Note: the PDK is modified. The flow below ran on ASAP7 with modified .lib files, in which the cells' delays, pin capacitances and power were randomly rescaled. The results are therefore not those of the original ASAP7. The other PDK files (.lef, .gds, wire RC) are unchanged.

**src/rtl/alu_8bit_pkg.sv**
```systemverilog
// Shared opcode encoding and status-flag bundle for the 8-bit ALU.
// Imported by the combinational core and the registered top level.
package alu_8bit_pkg;

   typedef enum logic [3:0] {
      OP_ADD  = 4'b0000,
      OP_SUB  = 4'b0001,
      OP_MUL  = 4'b0010,
      OP_DIV  = 4'b0011,
      OP_SHL  = 4'b0100,
      OP_SHR  = 4'b0101,
      OP_ROL  = 4'b0110,
      OP_ROR  = 4'b0111,
      OP_AND  = 4'b1000,
      OP_OR   = 4'b1001,
      OP_XOR  = 4'b1010,
      OP_NOR  = 4'b1011,
      OP_NAND = 4'b1100,
      OP_XNOR = 4'b1101,
      OP_GT   = 4'b1110,
      OP_EQ   = 4'b1111
   } alu_op_t;

   typedef struct packed {
      logic carry;
      logic borrow;
      logic overflow;
      logic zero;
      logic negative;
   } alu_flags_t;

endpackage

```
**src/rtl/alu_8bit_core.sv**
```systemverilog
// Combinational datapath: result and status flags from A, B and opcode.
// No state; the top level registers everything produced here.
module alu_8bit_core
   import alu_8bit_pkg::*;
(
   input  logic [7:0] a,
   input  logic [7:0] b,
   input  logic [3:0] alu_sel,
   output logic [7:0] result,
   output alu_flags_t flags
);

   alu_op_t     op;
   logic [8:0]  sum;
   logic [7:0]  diff;
   logic [15:0] prod;

   assign op   = alu_op_t'(alu_sel);
   assign sum  = {1'b0, a} + {1'b0, b};
   assign diff = a - b;
   assign prod = 16'(a) * 16'(b);

   always_comb begin
      result         = 8'h00;
      flags.carry    = 1'b0;
      flags.borrow   = 1'b0;
      flags.overflow = 1'b0;
      unique case (op)
         OP_ADD: begin
            result         = sum[7:0];
            flags.carry    = sum[8];
            flags.overflow = (a[7] == b[7]) && (sum[7] != a[7]);
         end
         OP_SUB: begin
            result         = diff;
            flags.borrow   = (a < b);
            flags.overflow = (a[7] != b[7]) && (diff[7] != a[7]);
         end
         OP_MUL: begin
            result      = prod[7:0];
            flags.carry = |prod[15:8];
         end
         OP_DIV: begin
            // Divide-by-zero saturates and is reported via OVERFLOW
            if (b == 8'h00) begin
               result         = 8'hFF;
               flags.overflow = 1'b1;
            end else begin
               result = a / b;
            end
         end
         OP_SHL: begin
            result      = {a[6:0], 1'b0};
            flags.carry = a[7];
         end
         OP_SHR: begin
            result      = {1'b0, a[7:1]};
            flags.carry = a[0];
         end
         OP_ROL:  result = {a[6:0], a[7]};
         OP_ROR:  result = {a[0], a[7:1]};
         OP_AND:  result = a & b;
         OP_OR:   result = a | b;
         OP_XOR:  result = a ^ b;
         OP_NOR:  result = ~(a | b);
         OP_NAND: result = ~(a & b);
         OP_XNOR: result = ~(a ^ b);
         OP_GT:   result = {7'b0, (a > b)};
         OP_EQ:   result = {7'b0, (a == b)};
         default: result = 8'h00;
      endcase
      flags.zero     = (result == 8'h00);
      flags.negative = result[7];
   end

endmodule

```
**src/rtl/alu_8bit.sv**
```systemverilog
// Registered 8-bit ALU: captures one operation per in_valid edge,
// result and flags appear one cycle later with out_valid.
module alu_8bit
   import alu_8bit_pkg::*;
(
   input  logic       clk,
   input  logic       rst_n,
   input  logic [7:0] A,
   input  logic [7:0] B,
   input  logic [3:0] ALU_Sel,
   input  logic       in_valid,
   output logic [7:0] ALU_Out,
   output logic       CARRY,
   output logic       BORROW,
   output logic       OVERFLOW,
   output logic       ZERO,
   output logic       NEGATIVE,
   output logic       out_valid
);

   logic [7:0] core_result;
   alu_flags_t core_flags;

   logic [7:0] alu_out_d, alu_out_q;
   alu_flags_t flags_d, flags_q;
   logic       out_valid_d, out_valid_q;

   alu_8bit_core u_core (
      .a       (A),
      .b       (B),
      .alu_sel (ALU_Sel),
      .result  (core_result),
      .flags   (core_flags)
   );

   always_comb begin
      alu_out_d   = alu_out_q;
      flags_d     = flags_q;
      out_valid_d = 1'b0;
      if (in_valid) begin
         alu_out_d   = core_result;
         flags_d     = core_flags;
         out_valid_d = 1'b1;
      end
   end

   always_ff @(posedge clk or negedge rst_n) begin
      if (!rst_n) begin
         alu_out_q   <= 8'h00;
         flags_q     <= '0;
         out_valid_q <= 1'b0;
      end else begin
         alu_out_q   <= alu_out_d;
         flags_q     <= flags_d;
         out_valid_q <= out_valid_d;
      end
   end

   assign ALU_Out   = alu_out_q;
   assign CARRY     = flags_q.carry;
   assign BORROW    = flags_q.borrow;
   assign OVERFLOW  = flags_q.overflow;
   assign ZERO      = flags_q.zero;
   assign NEGATIVE  = flags_q.negative;
   assign out_valid = out_valid_q;

endmodule

```
**config.mk**
```make
export PLATFORM = asap7
export DESIGN_NAME = alu_8bit
export DESIGN_NICKNAME = d
export VERILOG_FILES = /design/src/rtl/alu_8bit_pkg.sv /design/src/rtl/alu_8bit_core.sv /design/src/rtl/alu_8bit.sv
export SDC_FILE = /design/constraint.sdc
export NUM_CORES = 1
export LEC_CHECK = 0
export BC_NLDM_LIB_FILES = /design/modified/asap7sc7p5t_AO_RVT_FF_nldm_211120.lib /design/modified/asap7sc7p5t_INVBUF_RVT_FF_nldm_220122.lib /design/modified/asap7sc7p5t_OA_RVT_FF_nldm_211120.lib /design/modified/asap7sc7p5t_SIMPLE_RVT_FF_nldm_211120.lib /design/modified/asap7sc7p5t_SEQ_RVT_FF_nldm_220123.lib
export BUFFER_PORTS_ARGS = -buffer_cell BUFx2_ASAP7_75t_R
export CAP_MARGIN = 5
export CORE_MARGIN = 1
export CORE_UTILIZATION = 25
export CORNER = BC
export DETAILED_ROUTE_END_ITERATION = 10
export GPL_TIMING_DRIVEN = 0
export RECOVER_POWER = 25
export SYNTH_ARGS = -nofsm -noshare
export SYNTH_HDL_FRONTEND = slang
export SYNTH_SLANG_ARGS = --single-unit
```
**constraint.sdc**
```tcl
# times in ps, capacitances in fF
create_clock -name clk -period 1850 [get_ports clk]
set_input_delay 185 -clock clk [delete_from_list [all_inputs] [get_ports clk]]
set_output_delay 185 -clock clk [all_outputs]
set_load 10 [all_outputs]
```
**asap7_excerpts/config.mk**
```make
# Some lines of asap7/config.mk
# The design's config.mk overrides what is set with ?=.
export DONT_USE_CELLS          = *x1p*_ASAP7* *xp*_ASAP7*
export DONT_USE_CELLS          += SDF* ICG*
export PLACE_DENSITY ?= 0.60
export MIN_ROUTING_LAYER       ?= M2
export MIN_CLK_ROUTING_LAYER   ?= M4
export MAX_ROUTING_LAYER       ?= M7
```
**asap7_excerpts/tech.lef**
```lef
# Some lines of asap7/lef/asap7_tech_1x_201209.lef
LAYER M2
  TYPE ROUTING ;
  DIRECTION HORIZONTAL ;
  WIDTH 0.018 ;
  PITCH 0.045 0.036 ;
END M2
LAYER M3
  TYPE ROUTING ;
  DIRECTION VERTICAL ;
  PITCH 0.036 ;
  WIDTH 0.018 ;
END M3
LAYER M4
  TYPE ROUTING ;
  DIRECTION HORIZONTAL ;
  PITCH 0.048 ;
  WIDTH 0.024 ;
END M4
LAYER M5
  TYPE ROUTING ;
  DIRECTION VERTICAL ;
  PITCH 0.048 ;
  WIDTH 0.024 ;
END M5
LAYER M6
  TYPE ROUTING ;
  DIRECTION HORIZONTAL ;
  PITCH 0.064 ;
  WIDTH 0.032 ;
END M6
LAYER M7
  TYPE ROUTING ;
  DIRECTION VERTICAL ;
  PITCH 0.064 ;
  WIDTH 0.032 ;
  TYPE ROUTING ;
  DIRECTION VERTICAL ;
END M7
# Some lines of asap7/lef/asap7sc7p5t_28_R_1x_220121a.lef
SITE asap7sc7p5t
  CLASS CORE ;
  SIZE 0.054 BY 0.270 ;
END asap7sc7p5t
```
**asap7_excerpts/setRC.tcl**
```tcl
# Some lines of asap7/setRC.tcl
# Resistance in kohm and capacitance in fF, per um of wire. Final timing uses extracted values instead.
set_layer_rc -layer M2 -resistance 4.62311E-02 -capacitance 1.84542E-01
set_layer_rc -layer M3 -resistance 3.63251E-02 -capacitance 1.53955E-01
set_layer_rc -layer M4 -resistance 2.03083E-02 -capacitance 1.89434E-01
set_layer_rc -layer M5 -resistance 1.93005E-02 -capacitance 1.71593E-01
set_layer_rc -layer M6 -resistance 1.18619E-02 -capacitance 1.76146E-01
set_layer_rc -layer M7 -resistance 1.25311E-02 -capacitance 1.47030E-01
set_wire_rc -signal -resistance 3.23151E-02 -capacitance 1.73323E-01
set_wire_rc -clock -resistance 5.13971E-02 -capacitance 1.44549E-01
```
**asap7_excerpts/modified/cells.lib**
```liberty
/* modified .lib (not the original values) */
/* An excerpt, not the whole library; the values are the modified ones that the flow read. Cells:
   for some kinds of gate, the type with the most total area after synthesis (run 1). Some cells of
   the worst setup path after layout (run 1) are included. Delay tables are given for some arcs of
   that path, cut to the rows and columns near its slews and loads. Of an arc's conditions, only
   those that set its delay on the path are kept. The other tables are samples, cut to their first
   index points. Units and nominal conditions, the same in each file, are given once. Everything
   else is left out. */
/* /design/modified/asap7sc7p5t_AO_RVT_FF_nldm_211120.lib (modified) */
library (asap7sc7p5t_AO_RVT_FF_nldm_211120) {
  delay_model : table_lookup;
  capacitive_load_unit (1,ff);
  leakage_power_unit : "1pW";
  time_unit : "1ps";
  voltage_unit : "1V";
  input_threshold_pct_fall : 50;
  input_threshold_pct_rise : 50;
  nom_voltage : 0.77;
  output_threshold_pct_fall : 50;
  output_threshold_pct_rise : 50;
  slew_lower_threshold_pct_fall : 10;
  slew_lower_threshold_pct_rise : 10;
  slew_upper_threshold_pct_fall : 90;
  slew_upper_threshold_pct_rise : 90;
  lu_table_template (delay_template_7x7_x1) {
    variable_1 : input_net_transition;
    variable_2 : total_output_net_capacitance;
  }
  cell (AO21x1_ASAP7_75t_R) {
    area : 0.08748;
    leakage_power () {
      value : 88.5763;
    }
    pin (Y) {
      direction : output;
      function : "(A1 * A2) + (B)";
      max_capacitance : 46.08;
      timing () {
        related_pin : "B";
        timing_sense : positive_unate;
        timing_type : combinational;
        when : "(!A1 * A2)";
        cell_rise (delay_template_7x7_x1) {
          index_1 ("5, 10, 20");
          index_2 ("0.72, 1.44, 2.88");
          values ( \
            "8.48126, 10.2317, 13.4444", \
            "9.70208, 11.4295, 14.6523", \
            "11.4417, 13.2049, 16.4598" \
          );
        }
      }
    }
    pin (A1) {
      direction : input;
      capacitance : 0.651008;
      rise_capacitance : 0.651008;
      fall_capacitance : 0.642177;
    }
    pin (A2) {
      direction : input;
      capacitance : 0.665882;
      rise_capacitance : 0.665882;
      fall_capacitance : 0.665701;
    }
    pin (B) {
      direction : input;
      capacitance : 0.666186;
      rise_capacitance : 0.658159;
      fall_capacitance : 0.666186;
    }
  }
}
/* /design/modified/asap7sc7p5t_INVBUF_RVT_FF_nldm_220122.lib (modified) */
library (asap7sc7p5t_INVBUF_RVT_FF_nldm_211120) {
  lu_table_template (delay_template_7x7_x1) {
    variable_1 : input_net_transition;
    variable_2 : total_output_net_capacitance;
  }
  cell (BUFx2_ASAP7_75t_R) {
    area : 0.0729;
    leakage_power () {
      value : 64.3642;
    }
    pin (Y) {
      direction : output;
      function : "A";
      max_capacitance : 92.16;
      timing () {
        related_pin : "A";
        timing_sense : positive_unate;
        timing_type : combinational;
        cell_fall (delay_template_7x7_x1) {
          index_1 ("5, 10");
          index_2 ("2.88, 5.76, 11.52, 23.04");
          values ( \
            "12.0162, 14.9542, 20.2995, 30.6627", \
            "13.2787, 16.1941, 21.5378, 31.9125" \
          );
        }
      }
    }
    pin (A) {
      direction : input;
      capacitance : 0.444322;
      rise_capacitance : 0.444322;
      fall_capacitance : 0.444064;
    }
  }
  cell (INVx1_ASAP7_75t_R) {
    area : 0.04374;
    leakage_power () {
      value : 23.1575;
    }
    pin (Y) {
      direction : output;
      function : "!A";
      max_capacitance : 46.08;
      timing () {
        related_pin : "A";
        timing_sense : negative_unate;
        timing_type : combinational;
        cell_fall (delay_template_7x7_x1) {
          index_1 ("20, 40");
          index_2 ("0.72, 1.44, 2.88, 5.76");
          values ( \
            "6.3996, 8.73777, 12.3487, 18.2743", \
            "8.04188, 11.1944, 16.0771, 23.4349" \
          );
        }
      }
    }
    pin (A) {
      direction : input;
      capacitance : 0.526461;
      rise_capacitance : 0.526432;
      fall_capacitance : 0.526461;
    }
  }
}
/* /design/modified/asap7sc7p5t_OA_RVT_FF_nldm_211120.lib (modified) */
library (asap7sc7p5t_OA_RVT_FF_nldm_211120) {
  lu_table_template (delay_template_7x7_x1) {
    variable_1 : input_net_transition;
    variable_2 : total_output_net_capacitance;
  }
  cell (OA21x2_ASAP7_75t_R) {
    area : 0.10206;
    leakage_power () {
      value : 178.773;
    }
    pin (Y) {
      direction : output;
      function : "(A1 * B) + (A2 * B)";
      max_capacitance : 92.16;
    }
    pin (A1) {
      direction : input;
      capacitance : 0.488502;
      rise_capacitance : 0.481995;
      fall_capacitance : 0.488502;
    }
    pin (A2) {
      direction : input;
      capacitance : 0.512307;
      rise_capacitance : 0.512307;
      fall_capacitance : 0.512253;
    }
    pin (B) {
      direction : input;
      capacitance : 0.502694;
      rise_capacitance : 0.502694;
      fall_capacitance : 0.497109;
    }
  }
  cell (OA22x2_ASAP7_75t_R) {
    area : 0.1458;
    pin (Y) {
      direction : output;
      function : "(A1 * B1) + (A1 * B2) + (A2 * B1) + (A2 * B2)";
      max_capacitance : 92.16;
      timing () {
        related_pin : "B1";
        timing_sense : positive_unate;
        timing_type : combinational;
        when : "(A1 * A2 * !B2)";
        cell_fall (delay_template_7x7_x1) {
          index_1 ("5, 10, 20");
          index_2 ("1.44, 2.88");
          values ( \
            "22.0901, 25.0309", \
            "23.4261, 26.3702", \
            "26.181, 29.1" \
          );
        }
      }
    }
    pin (A1) {
      direction : input;
      capacitance : 0.482543;
      rise_capacitance : 0.476504;
      fall_capacitance : 0.482543;
    }
    pin (A2) {
      direction : input;
      capacitance : 0.513177;
      rise_capacitance : 0.512938;
      fall_capacitance : 0.513177;
    }
    pin (B1) {
      direction : input;
      capacitance : 0.44493;
      rise_capacitance : 0.44493;
      fall_capacitance : 0.444658;
    }
    pin (B2) {
      direction : input;
      capacitance : 0.488383;
      rise_capacitance : 0.488383;
      fall_capacitance : 0.483181;
    }
  }
}
/* /design/modified/asap7sc7p5t_SIMPLE_RVT_FF_nldm_211120.lib (modified) */
library (asap7sc7p5t_SIMPLE_RVT_FF_nldm_250407) {
  lu_table_template (delay_template_7x7) {
    variable_1 : input_net_transition;
    variable_2 : total_output_net_capacitance;
  }
  power_lut_template (power_template_7x7) {
    variable_1 : input_transition_time;
    variable_2 : total_output_net_capacitance;
  }
  cell (AND2x2_ASAP7_75t_R) {
    area : 0.08748;
    cell_leakage_power : 107.84;
    leakage_power () {
      value : 107.84;
    }
    pin (Y) {
      direction : output;
      function : "(A * B)";
      max_capacitance : 92.16;
      internal_power () {
        related_pin : "B";
        rise_power (power_template_7x7) {
          index_1 ("5, 10, 20");
          index_2 ("1.44, 2.88");
          values ( \
            "1.03945, 1.07416", \
            "1.02374, 1.05408", \
            "1.00396, 1.02272" \
          );
        }
      }
    }
    pin (A) {
      direction : input;
      capacitance : 0.554216;
      rise_capacitance : 0.554216;
      fall_capacitance : 0.543151;
    }
    pin (B) {
      direction : input;
      capacitance : 0.565471;
      rise_capacitance : 0.564616;
      fall_capacitance : 0.565471;
    }
  }
  cell (AND3x1_ASAP7_75t_R) {
    area : 0.08748;
    pin (Y) {
      direction : output;
      function : "(A * B * C)";
      max_capacitance : 46.08;
      timing () {
        related_pin : "C";
        timing_sense : positive_unate;
        timing_type : combinational;
        cell_fall (delay_template_7x7) {
          index_1 ("5, 10, 20");
          index_2 ("0.72, 1.44");
          values ( \
            "12.5637, 14.7126", \
            "14.413, 16.5591", \
            "17.5721, 19.7537" \
          );
        }
      }
    }
    pin (A) {
      direction : input;
      capacitance : 0.640256;
      rise_capacitance : 0.639374;
      fall_capacitance : 0.640256;
    }
    pin (B) {
      direction : input;
      capacitance : 0.600198;
      rise_capacitance : 0.600198;
      fall_capacitance : 0.58925;
    }
    pin (C) {
      direction : input;
      capacitance : 0.632509;
      rise_capacitance : 0.632509;
      fall_capacitance : 0.620808;
    }
  }
  cell (FAx1_ASAP7_75t_R) {
    area : 0.20412;
    cell_leakage_power : 114.89;
    leakage_power () {
      value : 114.89;
    }
    pin (CON) {
      direction : output;
      function : "(!A * !B) + (!A * !CI) + (!B * !CI)";
      max_capacitance : 46.08;
      timing () {
        related_pin : "B";
        timing_sense : negative_unate;
        timing_type : combinational;
        when : "(!A * CI)";
        cell_rise (delay_template_7x7) {
          index_1 ("10, 20");
          index_2 ("1.44, 2.88");
          values ( \
            "15.9638, 21.9171", \
            "18.2938, 24.29" \
          );
        }
      }
      internal_power () {
        related_pin : "CI";
        rise_power (power_template_7x7) {
          index_1 ("5, 10");
          index_2 ("0.72, 1.44");
          values ( \
            "0.755487, 0.76069", \
            "0.744369, 0.752528" \
          );
        }
      }
    }
    pin (SN) {
      direction : output;
      function : "(A * B * !CI) + (A * !B * CI) + (!A * B * CI) + (!A * !B * !CI)";
      max_capacitance : 46.08;
    }
    pin (A) {
      direction : input;
      capacitance : 1.63462;
      rise_capacitance : 1.63462;
      fall_capacitance : 1.63312;
    }
    pin (B) {
      direction : input;
      capacitance : 1.79358;
      rise_capacitance : 1.79097;
      fall_capacitance : 1.79358;
    }
    pin (CI) {
      direction : input;
      capacitance : 1.32103;
      rise_capacitance : 1.31923;
      fall_capacitance : 1.32103;
    }
  }
  cell (NAND2x1_ASAP7_75t_R) {
    area : 0.08748;
    cell_leakage_power : 75.9437;
    leakage_power () {
      value : 75.9437;
    }
    pin (Y) {
      direction : output;
      function : "(!A) + (!B)";
      max_capacitance : 46.08;
      timing () {
        related_pin : "A";
        timing_sense : negative_unate;
        timing_type : combinational;
        cell_rise (delay_template_7x7) {
          index_1 ("5, 10, 20");
          index_2 ("0.72, 1.44, 2.88");
          values ( \
            "5.58356, 7.02518, 9.8275", \
            "6.76367, 8.2139, 11.0353", \
            "8.8519, 10.5774, 13.5101" \
          );
        }
      }
    }
    pin (A) {
      direction : input;
      capacitance : 0.949502;
      rise_capacitance : 0.949502;
      fall_capacitance : 0.919873;
    }
    pin (B) {
      direction : input;
      capacitance : 0.950884;
      rise_capacitance : 0.949467;
      fall_capacitance : 0.950884;
    }
  }
  cell (NOR2x1_ASAP7_75t_R) {
    area : 0.08748;
    cell_leakage_power : 44.038;
    leakage_power () {
      value : 44.038;
    }
    pin (Y) {
      direction : output;
      function : "(!A * !B)";
      max_capacitance : 46.08;
      timing () {
        related_pin : "A";
        timing_sense : negative_unate;
        timing_type : combinational;
        cell_rise (delay_template_7x7) {
          index_1 ("5, 10, 20");
          index_2 ("0.72, 1.44, 2.88");
          values ( \
            "8.44325, 10.794, 15.3917", \
            "9.95984, 12.3856, 17.0063", \
            "11.9137, 14.8059, 19.9403" \
          );
        }
      }
    }
    pin (A) {
      direction : input;
      capacitance : 0.936918;
      rise_capacitance : 0.905365;
      fall_capacitance : 0.936918;
    }
    pin (B) {
      direction : input;
      capacitance : 0.949603;
      rise_capacitance : 0.949603;
      fall_capacitance : 0.947918;
    }
  }
  cell (OR3x1_ASAP7_75t_R) {
    area : 0.08748;
    cell_leakage_power : 56.7892;
    leakage_power () {
      value : 56.7892;
    }
    pin (Y) {
      direction : output;
      function : "(A) + (B) + (C)";
      max_capacitance : 46.08;
      timing () {
        related_pin : "A";
        timing_sense : positive_unate;
        timing_type : combinational;
        cell_fall (delay_template_7x7) {
          index_1 ("5, 10, 20");
          index_2 ("0.72, 1.44");
          values ( \
            "19.259, 22.0029", \
            "20.5767, 23.3104", \
            "23.6245, 26.3559" \
          );
        }
      }
    }
    pin (A) {
      direction : input;
      capacitance : 0.542567;
      rise_capacitance : 0.542567;
      fall_capacitance : 0.541548;
    }
    pin (B) {
      direction : input;
      capacitance : 0.508945;
      rise_capacitance : 0.499212;
      fall_capacitance : 0.508945;
    }
    pin (C) {
      direction : input;
      capacitance : 0.536402;
      rise_capacitance : 0.525525;
      fall_capacitance : 0.536402;
    }
  }
  cell (TIEHIx1_ASAP7_75t_R) {
    area : 0.04374;
    cell_leakage_power : 1.29727;
    leakage_power () {
      value : 1.29727;
    }
    pin (H) {
      direction : output;
      function : "1";
    }
  }
  cell (XNOR2x2_ASAP7_75t_R) {
    area : 0.16038;
    cell_leakage_power : 183.694;
    leakage_power () {
      value : 183.694;
    }
    pin (Y) {
      direction : output;
      function : "(A * B) + (!A * !B)";
      max_capacitance : 92.16;
      timing () {
        related_pin : "B";
        timing_sense : negative_unate;
        timing_type : combinational;
        when : "!A";
        cell_fall (delay_template_7x7) {
          index_1 ("10, 20, 40");
          index_2 ("1.44, 2.88");
          values ( \
            "28.3361, 31.1847", \
            "30.4374, 33.2874", \
            "33.3446, 36.1684" \
          );
        }
      }
      internal_power () {
        related_pin : "B";
        rise_power (power_template_7x7) {
          index_1 ("5, 10");
          index_2 ("1.44, 2.88, 5.76");
          values ( \
            "2.33189, 2.36869, 2.39992", \
            "2.30962, 2.34421, 2.37736" \
          );
        }
      }
    }
    pin (A) {
      direction : input;
      capacitance : 1.16882;
      rise_capacitance : 1.1619;
      fall_capacitance : 1.16882;
    }
    pin (B) {
      direction : input;
      capacitance : 1.09549;
      rise_capacitance : 1.09549;
      fall_capacitance : 0.991674;
    }
  }
}
/* /design/modified/asap7sc7p5t_SEQ_RVT_FF_nldm_220123.lib (modified) */
library (asap7sc7p5t_SEQ_RVT_FF_nldm_220123) {
  lu_table_template (delay_template_7x7) {
    variable_1 : input_net_transition;
    variable_2 : total_output_net_capacitance;
  }
  cell (DFFASRHQNx1_ASAP7_75t_R) {
    area : 0.37908;
    leakage_power () {
      value : 169.697;
    }
    pin (QN) {
      direction : output;
      function : "IQN";
      max_capacitance : 46.08;
      timing () {
        related_pin : "CLK";
        timing_sense : non_unate;
        timing_type : rising_edge;
        cell_rise (delay_template_7x7) {
          index_1 ("5, 10");
          index_2 ("0.72, 1.44, 2.88");
          values ( \
            "36.9439, 40.4758, 46.3054", \
            "38.459, 42.001, 47.8334" \
          );
        }
      }
    }
    pin (CLK) {
      direction : input;
      capacitance : 0.387427;
      rise_capacitance : 0.387427;
      fall_capacitance : 0.387278;
    }
    pin (D) {
      direction : input;
      capacitance : 0.48004;
      rise_capacitance : 0.48004;
      fall_capacitance : 0.477793;
    }
    pin (RESETN) {
      direction : input;
      capacitance : 0.61824;
      rise_capacitance : 0.61824;
      fall_capacitance : 0.616233;
    }
    pin (SETN) {
      direction : input;
      capacitance : 0.896634;
      rise_capacitance : 0.894825;
      fall_capacitance : 0.896634;
    }
    ff (IQN,IQNN) {
      clear : "!SETN";
      clocked_on : "CLK";
      next_state : "!D";
      preset : "!RESETN";
    }
  }
}
```
(results with the modified .lib)
; The excerpt's cells in the synthesized netlist (run 1)
[synth_cell_usage]
columns = cell_type, count, total_area_um2
row1 = FAx1, 50, 10.206
row2 = XNOR2x2, 50, 8.019
row3 = AND2x2, 73, 6.386
row4 = DFFASRHQNx1, 13, 4.928
row5 = NAND2x1, 54, 4.724
row6 = INVx1, 106, 4.636
row7 = AO21x1, 48, 4.199
row8 = OA21x2, 41, 4.184
row9 = BUFx2, 50, 3.645
row10 = AND3x1, 36, 3.149
row11 = OR3x1, 29, 2.537
row12 = NOR2x1, 19, 1.662
row13 = OA22x2, 2, 0.292
row14 = TIEHIx1, 1, 0.044
row15 = types not in the excerpt (35), 203, 26.404
row16 = all cells, 775, 85.016

; Cell delays on the worst setup path of the routed design (run 1)
; With extracted wires. A load is pins plus wire; the timer also models wire resistance, so a delay can differ from the table's value at that load.
[layout_launch]
kind = input to register
input_arrival_ps = 185.0
[layout_path_arcs]
columns = cell_type, pins, edge_in_out, input_wire_delay_ps, input_transition_ps, output_load_fF, arc_delay_ps, out_arrival_ps
row1 = BUFx2, A -> Y, fall -> fall, 0.1, 0.2, 6.75, 13.5, 198.5
row2 = BUFx6f, A -> Y, fall -> fall, 1.1, 17.2, 8.55, 14.0, 213.6
row3 = OR4x1, C -> Y, fall -> fall, 0.7, 9.1, 3.92, 38.4, 252.7
row4 = OR3x2, C -> Y, fall -> fall, 0.4, 29.1, 6.45, 39.2, 292.3
row5 = OAI21x1, A1 -> Y, fall -> rise, 0.3, 25.6, 3.08, 23.2, 315.8
row6 = INVx1, A -> Y, rise -> fall, 0.3, 31.4, 1.82, 11.2, 327.4
row7 = FAx1, B -> CON, fall -> rise, 0.1, 14.3, 2.54, 21.5, 349.0
row8 = AOI21x1, B -> Y, rise -> fall, 0.1, 38.0, 0.89, 8.8, 358.0
row9 = OR3x1, B -> Y, fall -> fall, 0.1, 12.5, 0.46, 21.3, 379.3
row10 = BUFx2, A -> Y, fall -> fall, 0.0, 7.6, 5.65, 15.0, 394.3
row11 = AND3x1, C -> Y, fall -> fall, 0.8, 14.3, 1.07, 16.8, 412.0
row12 = XNOR2x2, B -> Y, fall -> rise, 0.1, 9.6, 2.11, 24.8, 436.9
row13 = [... 18 more ...], --, --, --, --, --, --, --
row14 = OR4x2, A -> Y, fall -> fall, 0.1, 10.7, 2.34, 33.3, 865.8
row15 = FAx1, CI -> CON, fall -> rise, 0.3, 15.6, 2.03, 18.7, 884.7
row16 = INVx1, A -> Y, rise -> fall, 0.1, 31.2, 1.13, 8.9, 893.7
row17 = OA22x2, A2 -> Y, fall -> fall, 0.0, 10.9, 0.48, 20.5, 914.3
row18 = OA22x2, B1 -> Y, fall -> fall, 0.0, 7.4, 1.12, 22.1, 936.4
row19 = XNOR2x2, B -> Y, fall -> rise, 0.1, 9.1, 0.74, 22.4, 958.9
row20 = AO21x1, B -> Y, rise -> rise, 0.0, 8.0, 1.85, 11.8, 970.7
row21 = XNOR2x1, B -> Y, rise -> rise, 0.1, 12.2, 2.87, 21.3, 992.1
row22 = XNOR2x2, B -> Y, rise -> fall, 0.4, 29.4, 0.60, 30.1, 1022.6
row23 = OR3x1, A -> Y, fall -> fall, 0.0, 7.3, 1.21, 21.7, 1044.4
row24 = AO211x2, C -> Y, fall -> fall, 0.1, 11.8, 2.63, 16.1, 1060.6
row25 = AOI22x1, B1 -> Y, fall -> rise, 0.6, 9.4, 0.53, 8.1, 1069.3
[layout_capture]
arrival_time_ps = 1069.4
required_time_ps = 1862.4
path_slack_ps = 793.1

(results with the modified .lib)
==> results of run 1 <==
-- critical path: cells and delay by family --
kind	cells	cell delay [ps]
xor gates and xnor gates	5	128
buffers and inverters	7	80
AOI/OAI and AO/OA	15	305
and+or+nand+nor	11	274
adders and majority gates	4	85
-- layer usage --
metal,GRT usage [%],up-vias,wire (um)
M7,0,-,0
M4,1.43,35,273
M1,-,2628,-
M5,0.453,2,21
M3,13.4,507,1140
M2,16.3,4083,851
M6,0,0,0
-- per-stage QoR --
step / instance area, um^2 / utilization [%] / setup WS (ps)
after global placement: 91.8 / 27.1 / 774
after global routing: 92.1 / 27.3 / 764
after floorplan: 85.5 / - / 849
final: 92.1 / 27.3 / 793
after detailed placement: 91.8 / 27.1 / 770
after CTS: 92.1 / 27.3 / 797
-- registers in the layout, summed over array words and instances (netlist names) --
signal and count:
OVERFLOW 1, ZERO 1, out_valid 1, BORROW 1, CARRY 1, ALU_Out 8
-- power groups by stage --
stage | Combinational, W | Sequential [W] | Clock, W
2_1_floorplan | 0.000152 | 0.0000112 | 0
3_5_place_dp | 0.000167 | 0.0000113 | 0
4_1_cts | 0.000168 | 0.0000111 | 0.00000981
5_1_grt | 0.000173 | 0.0000112 | 0.0000102
3_3_place_gp | 0.000166 | 0.0000113 | 0
6_report | 0.000167 | 0.0000111 | 0.00000975
-- cell type report --
class	count	area share, %
timing repair buffer	31	2.45
clock buffer	4	0.411
tap	136	4.30
buffer	52	4.21
inverter	107	5.09
sequential	13	5.35
multi-input combinational	602	77.6
tie	13	0.617
-- logic make-up after synthesis --
| kind of cell | after synthesis | synth area share (%) |
|---|---|---|
| AO/OA/AOI/OAI | 199 | 27.6 |
| XOR/XNOR | 63 | 11.9 |
| adder cells (fa/ha/maj) | 72 | 15.4 |
| buffers and inverters | 159 | 10.1 |
| flip-flops | 13 | 5.80 |
| other | 1 | 0.0514 |
| AND/OR/NAND/NOR | 268 | 29.1 |
-- how the worst max path moves through the flow --
stage                             to  cells after the start  from
final                     ALU_Out[0]                     42  B[4]
after global routing      ALU_Out[0]                     42  B[4]
after global placement    ALU_Out[0]                     42  B[4]
after CTS                 ALU_Out[0]                     42  B[4]
after floorplan           ALU_Out[0]                     41  B[5]
after detailed placement  ALU_Out[0]                     42  B[4]
-- cell usage after synthesis, types with 3 or more instances --
cell type	count	share of area, %
AND2x2	73	7.5
AND3x1	36	3.7
AND4x1	11	1.3
AND5x1	3	0.41
AO211x2	3	0.82
AO21x1	48	4.9
AO221x1	11	1.9
AO22x1	4	0.62
AO32x1	15	2.1
AOI211x1	6	1.2
AOI21x1	14	1.9
AOI22x1	4	0.69
BUFx2	50	4.3
DFFASRHQNx1	13	5.8
FAx1	50	12
INVx1	106	5.5
MAJx2	22	3.4
NAND2x1	54	5.6
NAND3x1	4	0.75
NOR2x1	19	2.0
OA211x2	21	2.9
OA21x2	41	4.9
OA31x2	4	1.0
OAI21x1	15	2.1
OAI22x1	4	0.69
OR2x2	13	1.3
OR3x1	29	3.0
OR4x1	16	1.9
XNOR2x1	3	0.62
XNOR2x2	50	9.4
XOR2x2	10	1.9
==> impl_metrics.tcl, run 1 <==
set metrics [dict create \
    rsz0062_at_grt "false" \
    drcViolationCount 0 \
    required_ps 1862 \
    core-area_um2 338 \
    ys_ff_latch 13 \
    max_freq_mhz 946 \
    endpoint_kind "register" \
    hold_path_class "register to register" \
    dieArea_um2 418 \
    path_max_fanout 10 \
    dieWidth_um 20.4 \
    syn_to_final_growth_pct 8.39 \
    hold_buffers 0 \
    cts_tree "done" \
    rrSetupSlack_ps 1768 \
    ys_async_sr_fraction_pct 100 \
    cts.sinks 13 \
    worstHoldPathCells 1 \
    overflow 0 \
    switching_share_pct 36.6 \
    setup_violations 0 \
    rr_startpoint "CARRY" \
    hold-worst-slack_ps 36.7 \
    first_iter_violations 172 \
    synth_cell_types 49 \
    grt_pass1_vias 6477 \
    cp_slowest_cell "OR3x2" \
    rr_worst_depth 2 \
    drt_first_pass_iters 5 \
    ctsRootBufferMaster "BUFx4" \
    port_buffers 31 \
    start_util_pct 25.1 \
    r2r-end "CARRY" \
    drive_above_1_share_pct 41.2 \
    skew_ps 0 \
    multi_input_area_um2 71.5 \
    peakVddDrop_uv 590 \
    worst_pin_slew_ps 79.0 \
    dpl.cell_count 954 \
    final_nets 896 \
    cts_resized 0 \
    routed_wl_um 2280 \
    syn_area_um2 85.0 \
    power_switching_w 0.0000690 \
    path_class "input port to register" \
    crit_path_max_incr_delay_ps 39 \
    seqPwrFrac_pct 5.9 \
    internal-power_w 0.000119 \
    vias 7255 \
    timing.final.crit_share_pct 57.1 \
    ys_seq_area_share_pct 5.80 \
    p_clk_share_pct 5.2 \
    power_leakage_nw 64.9 \
    postCtsSetupBuffers 0 \
    relSlewSlack_pct 75.3 \
    fin_crit_ps 1057 \
    powerDensity_mw_per_mm2 2040 \
    final_hold_viol_count 0 \
    via_per_inst 7.57 \
    antenna_left 0 \
    io_pins 37 \
    layout_commonest_cell "INVx1" \
    wl_per_cell_um 2.38 \
    pwr-share-comb_pct 88.9 \
    dp_hpwl_um 1870 \
    clk_latency_ps 26 \
    ys_warn_count 1 \
    maxSlewViolCount 0 \
    num_antenna_cells 0 \
    synth-main-ff-cell "DFFASRHQNx1" \
    path_clk_slew_ps 8 \
    final-seq-area_um2 4.93 \
    finalSetupTns_ps 0 \
    h-tree-depth 1 \
    grt_start_max_net_pins 14 \
    hold_end "ALU_Out[0]" \
    grt_usage_pct 6.56 \
    fillCellCount 1574 \
    dieHeight_um 20.4 \
    final-instance-count-excl-fill 958 \
    grt_pass1_wl_um 3530 \
    cp.arrival_ps 1069 \
    maxCapViolations 0 \
    syn_inst 775 \
    min-delay-start "ALU_Out[0]" \
    num_rows 68 \
    status "complete, no violations" \
    layout_common_cells "INVx1 (106), BUFx2 (82), AND2x2 (73)" \
    power_w 0.000188 \
    syn-mean-instance-area_um2 0.110 \
    gp_congestion 0.648 \
    cp-start-kind "input port" \
    cts_buffers 3 \
    clockBufferDepth 2 \
]
No activity file was read; power rests on OpenSTA's default activity.
==> run 2, diff against run 1 <==
==> constraint.sdc (replaced) <==
# times in ps, capacitances in fF
create_clock -name clk -period 890 [get_ports clk]
set_input_delay 89 -clock clk [delete_from_list [all_inputs] [get_ports clk]]
set_output_delay 89 -clock clk [all_outputs]
set_load 10 [all_outputs]
(results with the modified .lib)
==> impl_metrics.tcl, run 2 (same netlist as run 1, synthesis figures left out) <==
set metrics [dict create \
    top_layer "M5" \
    final_area_um2 95.9 \
    worstHoldPathCells 1 \
    overflow 0 \
    maxCapViolations 0 \
    antenna_left 0 \
    crit_path_max_incr_delay_ps 38 \
    clk_latency_ps 27 \
    grt_pass1_vias 6349 \
    num_antenna_cells 0 \
    final_hold_viol_count 0 \
    via_per_inst 7.45 \
    clockBufferDepth 2 \
    place_area_um2 92.2 \
    worst_pin_slew_ps 77.2 \
    routed_wl_um 2310 \
    io_pins 37 \
    cp-start-kind "input port" \
    start_util_pct 25.1 \
    h-tree-depth 1 \
    gp_congestion 0.646 \
    dieHeight_um 20.4 \
    maxSlewViolCount 0 \
    drcViolationCount 0 \
    startpoint "B[4]" \
    power_w 0.000402 \
    ctsRootBufferMaster "BUFx4" \
    powerDensity_mw_per_mm2 4190 \
    drt_first_pass_iters 4 \
    core-area_um2 338 \
    fin_crit_ps 875 \
    timing.final.crit_share_pct 98.3 \
    vias 7390 \
    rr_worst_depth 2 \
    final-instance-count-excl-fill 992 \
    endpoint_kind "register" \
    syn_to_final_growth_pct 12.8 \
    layout_common_cells "INVx1 (105), BUFx2 (80), AND2x2 (72)" \
    grt_pass1_wl_um 3460 \
    hold_end "ALU_Out[2]" \
    layout_commonest_cell "INVx1" \
    cts_buffers 3 \
    dieArea_um2 418 \
    dp_hpwl_um 1850 \
    hold_path_class "register to register" \
    dr_wl_m3_um 1130 \
    wl_per_cell_um 2.32 \
    wl_m4_um 248 \
    dpl.cell_count 954 \
    status "complete, no violations" \
    required_ps 903 \
    skew_ps 0 \
    power_leakage_nw 67.8 \
    cts_tree "done" \
    peakVddDrop_uv 974 \
    final_nets 930 \
    setup_violations 0 \
    drive_above_1_share_pct 44.0 \
    cp_slowest_cell "OA211x2" \
    cp.arrival_ps 887 \
    dieWidth_um 20.4 \
    rr_startpoint "CARRY" \
    min-delay-start "ALU_Out[2]" \
    path_clk_slew_ps 9 \
    port_buffers 31 \
    first_iter_violations 179 \
    grt_usage_pct 6.48 \
    path_max_fanout 9 \
    grt_start_max_net_pins 14 \
    num_rows 68 \
    max_freq_mhz 1140 \
    largest_reg_flops 8 \
    wl_m2_um 902 \
    path_class "input port to register" \
    r2r-end "CARRY" \
    rrSetupSlack_ps 807 \
    cts.sinks 13 \
    relSlewSlack_pct 75.9 \
]
==> run 2: how the worst max path moves through the flow <==
stage	endpoint	slack [ps]	depth (start not counted)
2_1_floorplan	ALU_Out[0]	-3	41
3_3_place_gp	ALU_Out[0]	-81	44
3_5_place_dp	ALU_Out[0]	-83	44
4_1_cts	ALU_Out[0]	0.1	42
5_1_grt	ALU_Out[0]	-3	47
6_report	ALU_Out[0]	15	43
==> run 2: critical path, delay by kind of cell <==
kind / cells / cell delay [ps]
simple gates: 11 / 242
buf+inv: 8 / 85
fa+ha+maj: 4 / 76
compound gates: 15 / 257
xor+xnor: 5 / 129
==> run 2: metrics by stage <==
step | setup WS, ps | util [%] | hold WS, ps | TNS (ps)
CTS | 0.131 | 27.5 | 37.7 | 0
floorplan | -2.65 | - | 35.1 | -4.78
finish | 15.4 | 28.4 | 37.3 | 0
global placement | -80.7 | 27.3 | 36.6 | -191
detailed placement | -82.7 | 27.3 | 37.5 | -196
global route | -3.43 | 28.4 | 39.6 | -5.51
==> run 2: what timing repair did <==
action,in CTS,in global routing
hold buffers,0,0
pin swaps,5,20
setup endpoints to repair,3,2
gates resized for setup,0,3
gates cloned,0,1
setup buffers,5,28
==> run 2: final cells by class <==
| cell class | instances | area, um^2 |
|---|---|---|
| fillers | 1647 | 242 |
| well taps | 136 | 3.97 |
| flip-flops and latches | 13 | 4.93 |
| tie cells | 13 | 0.569 |
| plain buffers | 52 | 4.23 |
| inverters | 107 | 4.71 |
| repair buffers | 64 | 5.15 |
| multi-input cells | 603 | 72.0 |
| clock buffers | 4 | 0.379 |
==> run 2: per-layer routing <==
layer,vias up,GRT usage [%]
M1,2699,-
M2,4176,16.4
M3,482,13.3
M4,33,1.05
M5,0,0.522
M6,0,0
M7,-,0
==> run 2: power by group <==
group | internal [W] | leakage [nW] | switching (W) | total, W
Sequential | 0.0000220 | 1.34 | 0.00000108 | 0.0000231
Combinational | 0.000221 | 66.3 | 0.000138 | 0.000359
Clock | 0.0000146 | 0.201 | 0.00000558 | 0.0000202
Total | 0.000258 | 67.8 | 0.000144 | 0.000402
==> run 3, diff against run 2 <==
--- a/config.mk
+++ b/config.mk
@@ -6,12 +6,12 @@
 export NUM_CORES = 1
 export LEC_CHECK = 0
 export BC_NLDM_LIB_FILES = /design/modified/asap7sc7p5t_AO_RVT_FF_nldm_211120.lib /design/modified/asap7sc7p5t_INVBUF_RVT_FF_nldm_220122.lib /design/modified/asap7sc7p5t_OA_RVT_FF_nldm_211120.lib /design/modified/asap7sc7p5t_SIMPLE_RVT_FF_nldm_211120.lib /design/modified/asap7sc7p5t_SEQ_RVT_FF_nldm_220123.lib
-export BUFFER_PORTS_ARGS = -buffer_cell BUFx2_ASAP7_75t_R
 export CAP_MARGIN = 5
-export CORE_MARGIN = 1
+export CORE_MARGIN = 1.5
 export CORE_UTILIZATION = 25
 export CORNER = BC
 export DETAILED_ROUTE_END_ITERATION = 10
+export DONT_BUFFER_PORTS = 1
 export GPL_TIMING_DRIVEN = 0
 export RECOVER_POWER = 25
 export SYNTH_ARGS = -nofsm -noshare
(results with the modified .lib)
==> impl_metrics.tcl, run 3 (same netlist as run 1, synthesis figures left out) <==
set metrics [dict create \
    pwr-share-comb_pct 88.9 \
    vias 7193 \
    final-instance-count-excl-fill 950 \
    worst_pin_slew_ps 74.2 \
    grt_pass1_wl_um 3490 \
    via_per_inst 7.57 \
    dieArea_um2 460 \
    cts_buffers 3 \
    internal-power_w 0.000250 \
    num_antenna_cells 0 \
    crit_path_max_incr_delay_ps 36 \
    gp_congestion 0.664 \
    dieHeight_um 21.4 \
    skew_ps 0 \
    drcViolationCount 0 \
    dieWidth_um 21.4 \
    required_ps 903 \
    cp.arrival_ps 887 \
    p_clk_share_pct 5.2 \
    port_buffers 0 \
    setup_violations 0 \
    core-area_um2 333 \
    power_switching_w 0.000142 \
    cp-start-kind "input port" \
    io_pins 37 \
    antenna_left 0 \
    finalSetupTns_ps 0 \
    powerDensity_mw_per_mm2 4240 \
    fin_crit_ps 874 \
    hold_path_class "register to register" \
    relSlewSlack_pct 76.8 \
    ctsRootBufferMaster "BUFx4" \
    h-tree-depth 1 \
    fillCellCount 1537 \
    final_hold_viol_count 0 \
    path_max_fanout 9 \
    first_iter_violations 166 \
    final_nets 890 \
    dp_hpwl_um 1890 \
    power_leakage_nw 65.9 \
    path_class "input port to register" \
    layout_commonest_cell "INVx1" \
    cts.sinks 13 \
    maxSlewViolCount 0 \
    layout_common_cells "INVx1 (105), AND2x2 (72), NAND2x1 (54)" \
    clk_latency_ps 27 \
    wl_per_cell_um 2.44 \
    seqPwrFrac_pct 5.9 \
    num_rows 67 \
    worstHoldPathCells 1 \
    switching_share_pct 36.3 \
    largest_reg_flops 8 \
    cp_slowest_cell "OA211x2" \
    peakVddDrop_uv 1200 \
    path_clk_slew_ps 9 \
    drt_first_pass_iters 5 \
    status "complete, no violations" \
    rr_worst_depth 2 \
    routed_wl_um 2320 \
    endpoint_kind "register" \
    dpl.cell_count 921 \
    clockBufferDepth 2 \
    drive_above_1_share_pct 41.1 \
    syn_to_final_growth_pct 8.88 \
    overflow 0 \
    cts_tree "done" \
    grt_start_max_net_pins 14 \
    start_util_pct 25.5 \
    maxCapViolations 0 \
    grt_pass1_vias 6200 \
    timing.final.crit_share_pct 98.2 \
    grt_usage_pct 5.87 \
    max_freq_mhz 1140 \
]
## run 3: changes by cell type in the layout (fill, tap and decap cells not counted), sizes merged
cell and delta:
AO211 -1, BUF -39
## run 3: timing repair
| item | 4_1_cts | 5_1_grt |
|---|---|---|
| pin swaps | 3 | 15 |
| setup endpoints to repair | 2 | 2 |
| setup buffers | 3 | 22 |
| gates cloned | 0 | 0 |
| gates resized for setup | 0 | 2 |
| hold buffers | 0 | 0 |
## run 3: power by group through the flow
stage | logic, W | clock network (W) | registers (W)
floorplan | 0.000317 | 0 | 0.0000233
global placement | 0.000341 | 0 | 0.0000234
detailed placement | 0.000341 | 0 | 0.0000234
CTS | 0.000343 | 0.0000202 | 0.0000231
global route | 0.000361 | 0.0000210 | 0.0000232
finish | 0.000349 | 0.0000202 | 0.0000231
## run 3: per-layer routing
metal	vias up	GRT usage (%)	wire length [um]
M7	-	0	0
M6	0	0	0
M5	0	0.621	35
M4	38	1.97	314
M3	517	12.0	1140
M2	4021	13.8	837
M1	2617	-	-
## run 3: area by class of cell
type	instances	area [um^2]	area share, %
clock buffer	4	0.379	0.410
tie	13	0.569	0.614
tap	134	3.91	4.22
multi-input combinational	602	71.6	77.4
buffer	52	4.24	4.58
inverter	107	4.71	5.09
sequential	13	4.93	5.32
timing repair buffer	25	2.19	2.36
## run 3: worst paths after layout
check,endpoint,from,slack [ps]
hold reg to reg,ALU_Out[0],ALU_Out[0],37
hold / removal,ALU_Out[0],ALU_Out[0],37
setup reg to reg,ALU_Out[7],ALU_Out[7],778
setup / recovery,ALU_Out[0],B[4],16
min in group asynchronous,CARRY,rst_n,44
max in group asynchronous,out_valid,rst_n,836
## run 3: worst max-delay path: cells and delay by family
| family | cells | cell delay, ps |
|---|---|---|
| buffers and inverters | 6 | 54 |
| and+or+nand+nor | 11 | 252 |
| adders and majority gates | 4 | 80 |
| AOI/OAI and AO/OA | 15 | 269 |
| xor gates and xnor gates | 5 | 132 |
## run 3: per-stage QoR
| step | worst slack [ps] | area [um^2] | total power [W] | util, % | hold WS, ps |
|---|---|---|---|---|---|
| finish | 15.8 | 92.6 | 0.000392 | 27.8 | 37.1 |
| global placement | -66.9 | 89.9 | 0.000364 | 27.0 | 36.8 |
| CTS | 2.66 | 90.5 | 0.000386 | 27.2 | 36.9 |
| floorplan | -2.65 | 86.0 | 0.000340 | - | 35.1 |
| detailed placement | -69.0 | 89.9 | 0.000365 | 27.0 | 36.7 |
| global route | -5.34 | 92.6 | 0.000405 | 27.8 | 38.1 |
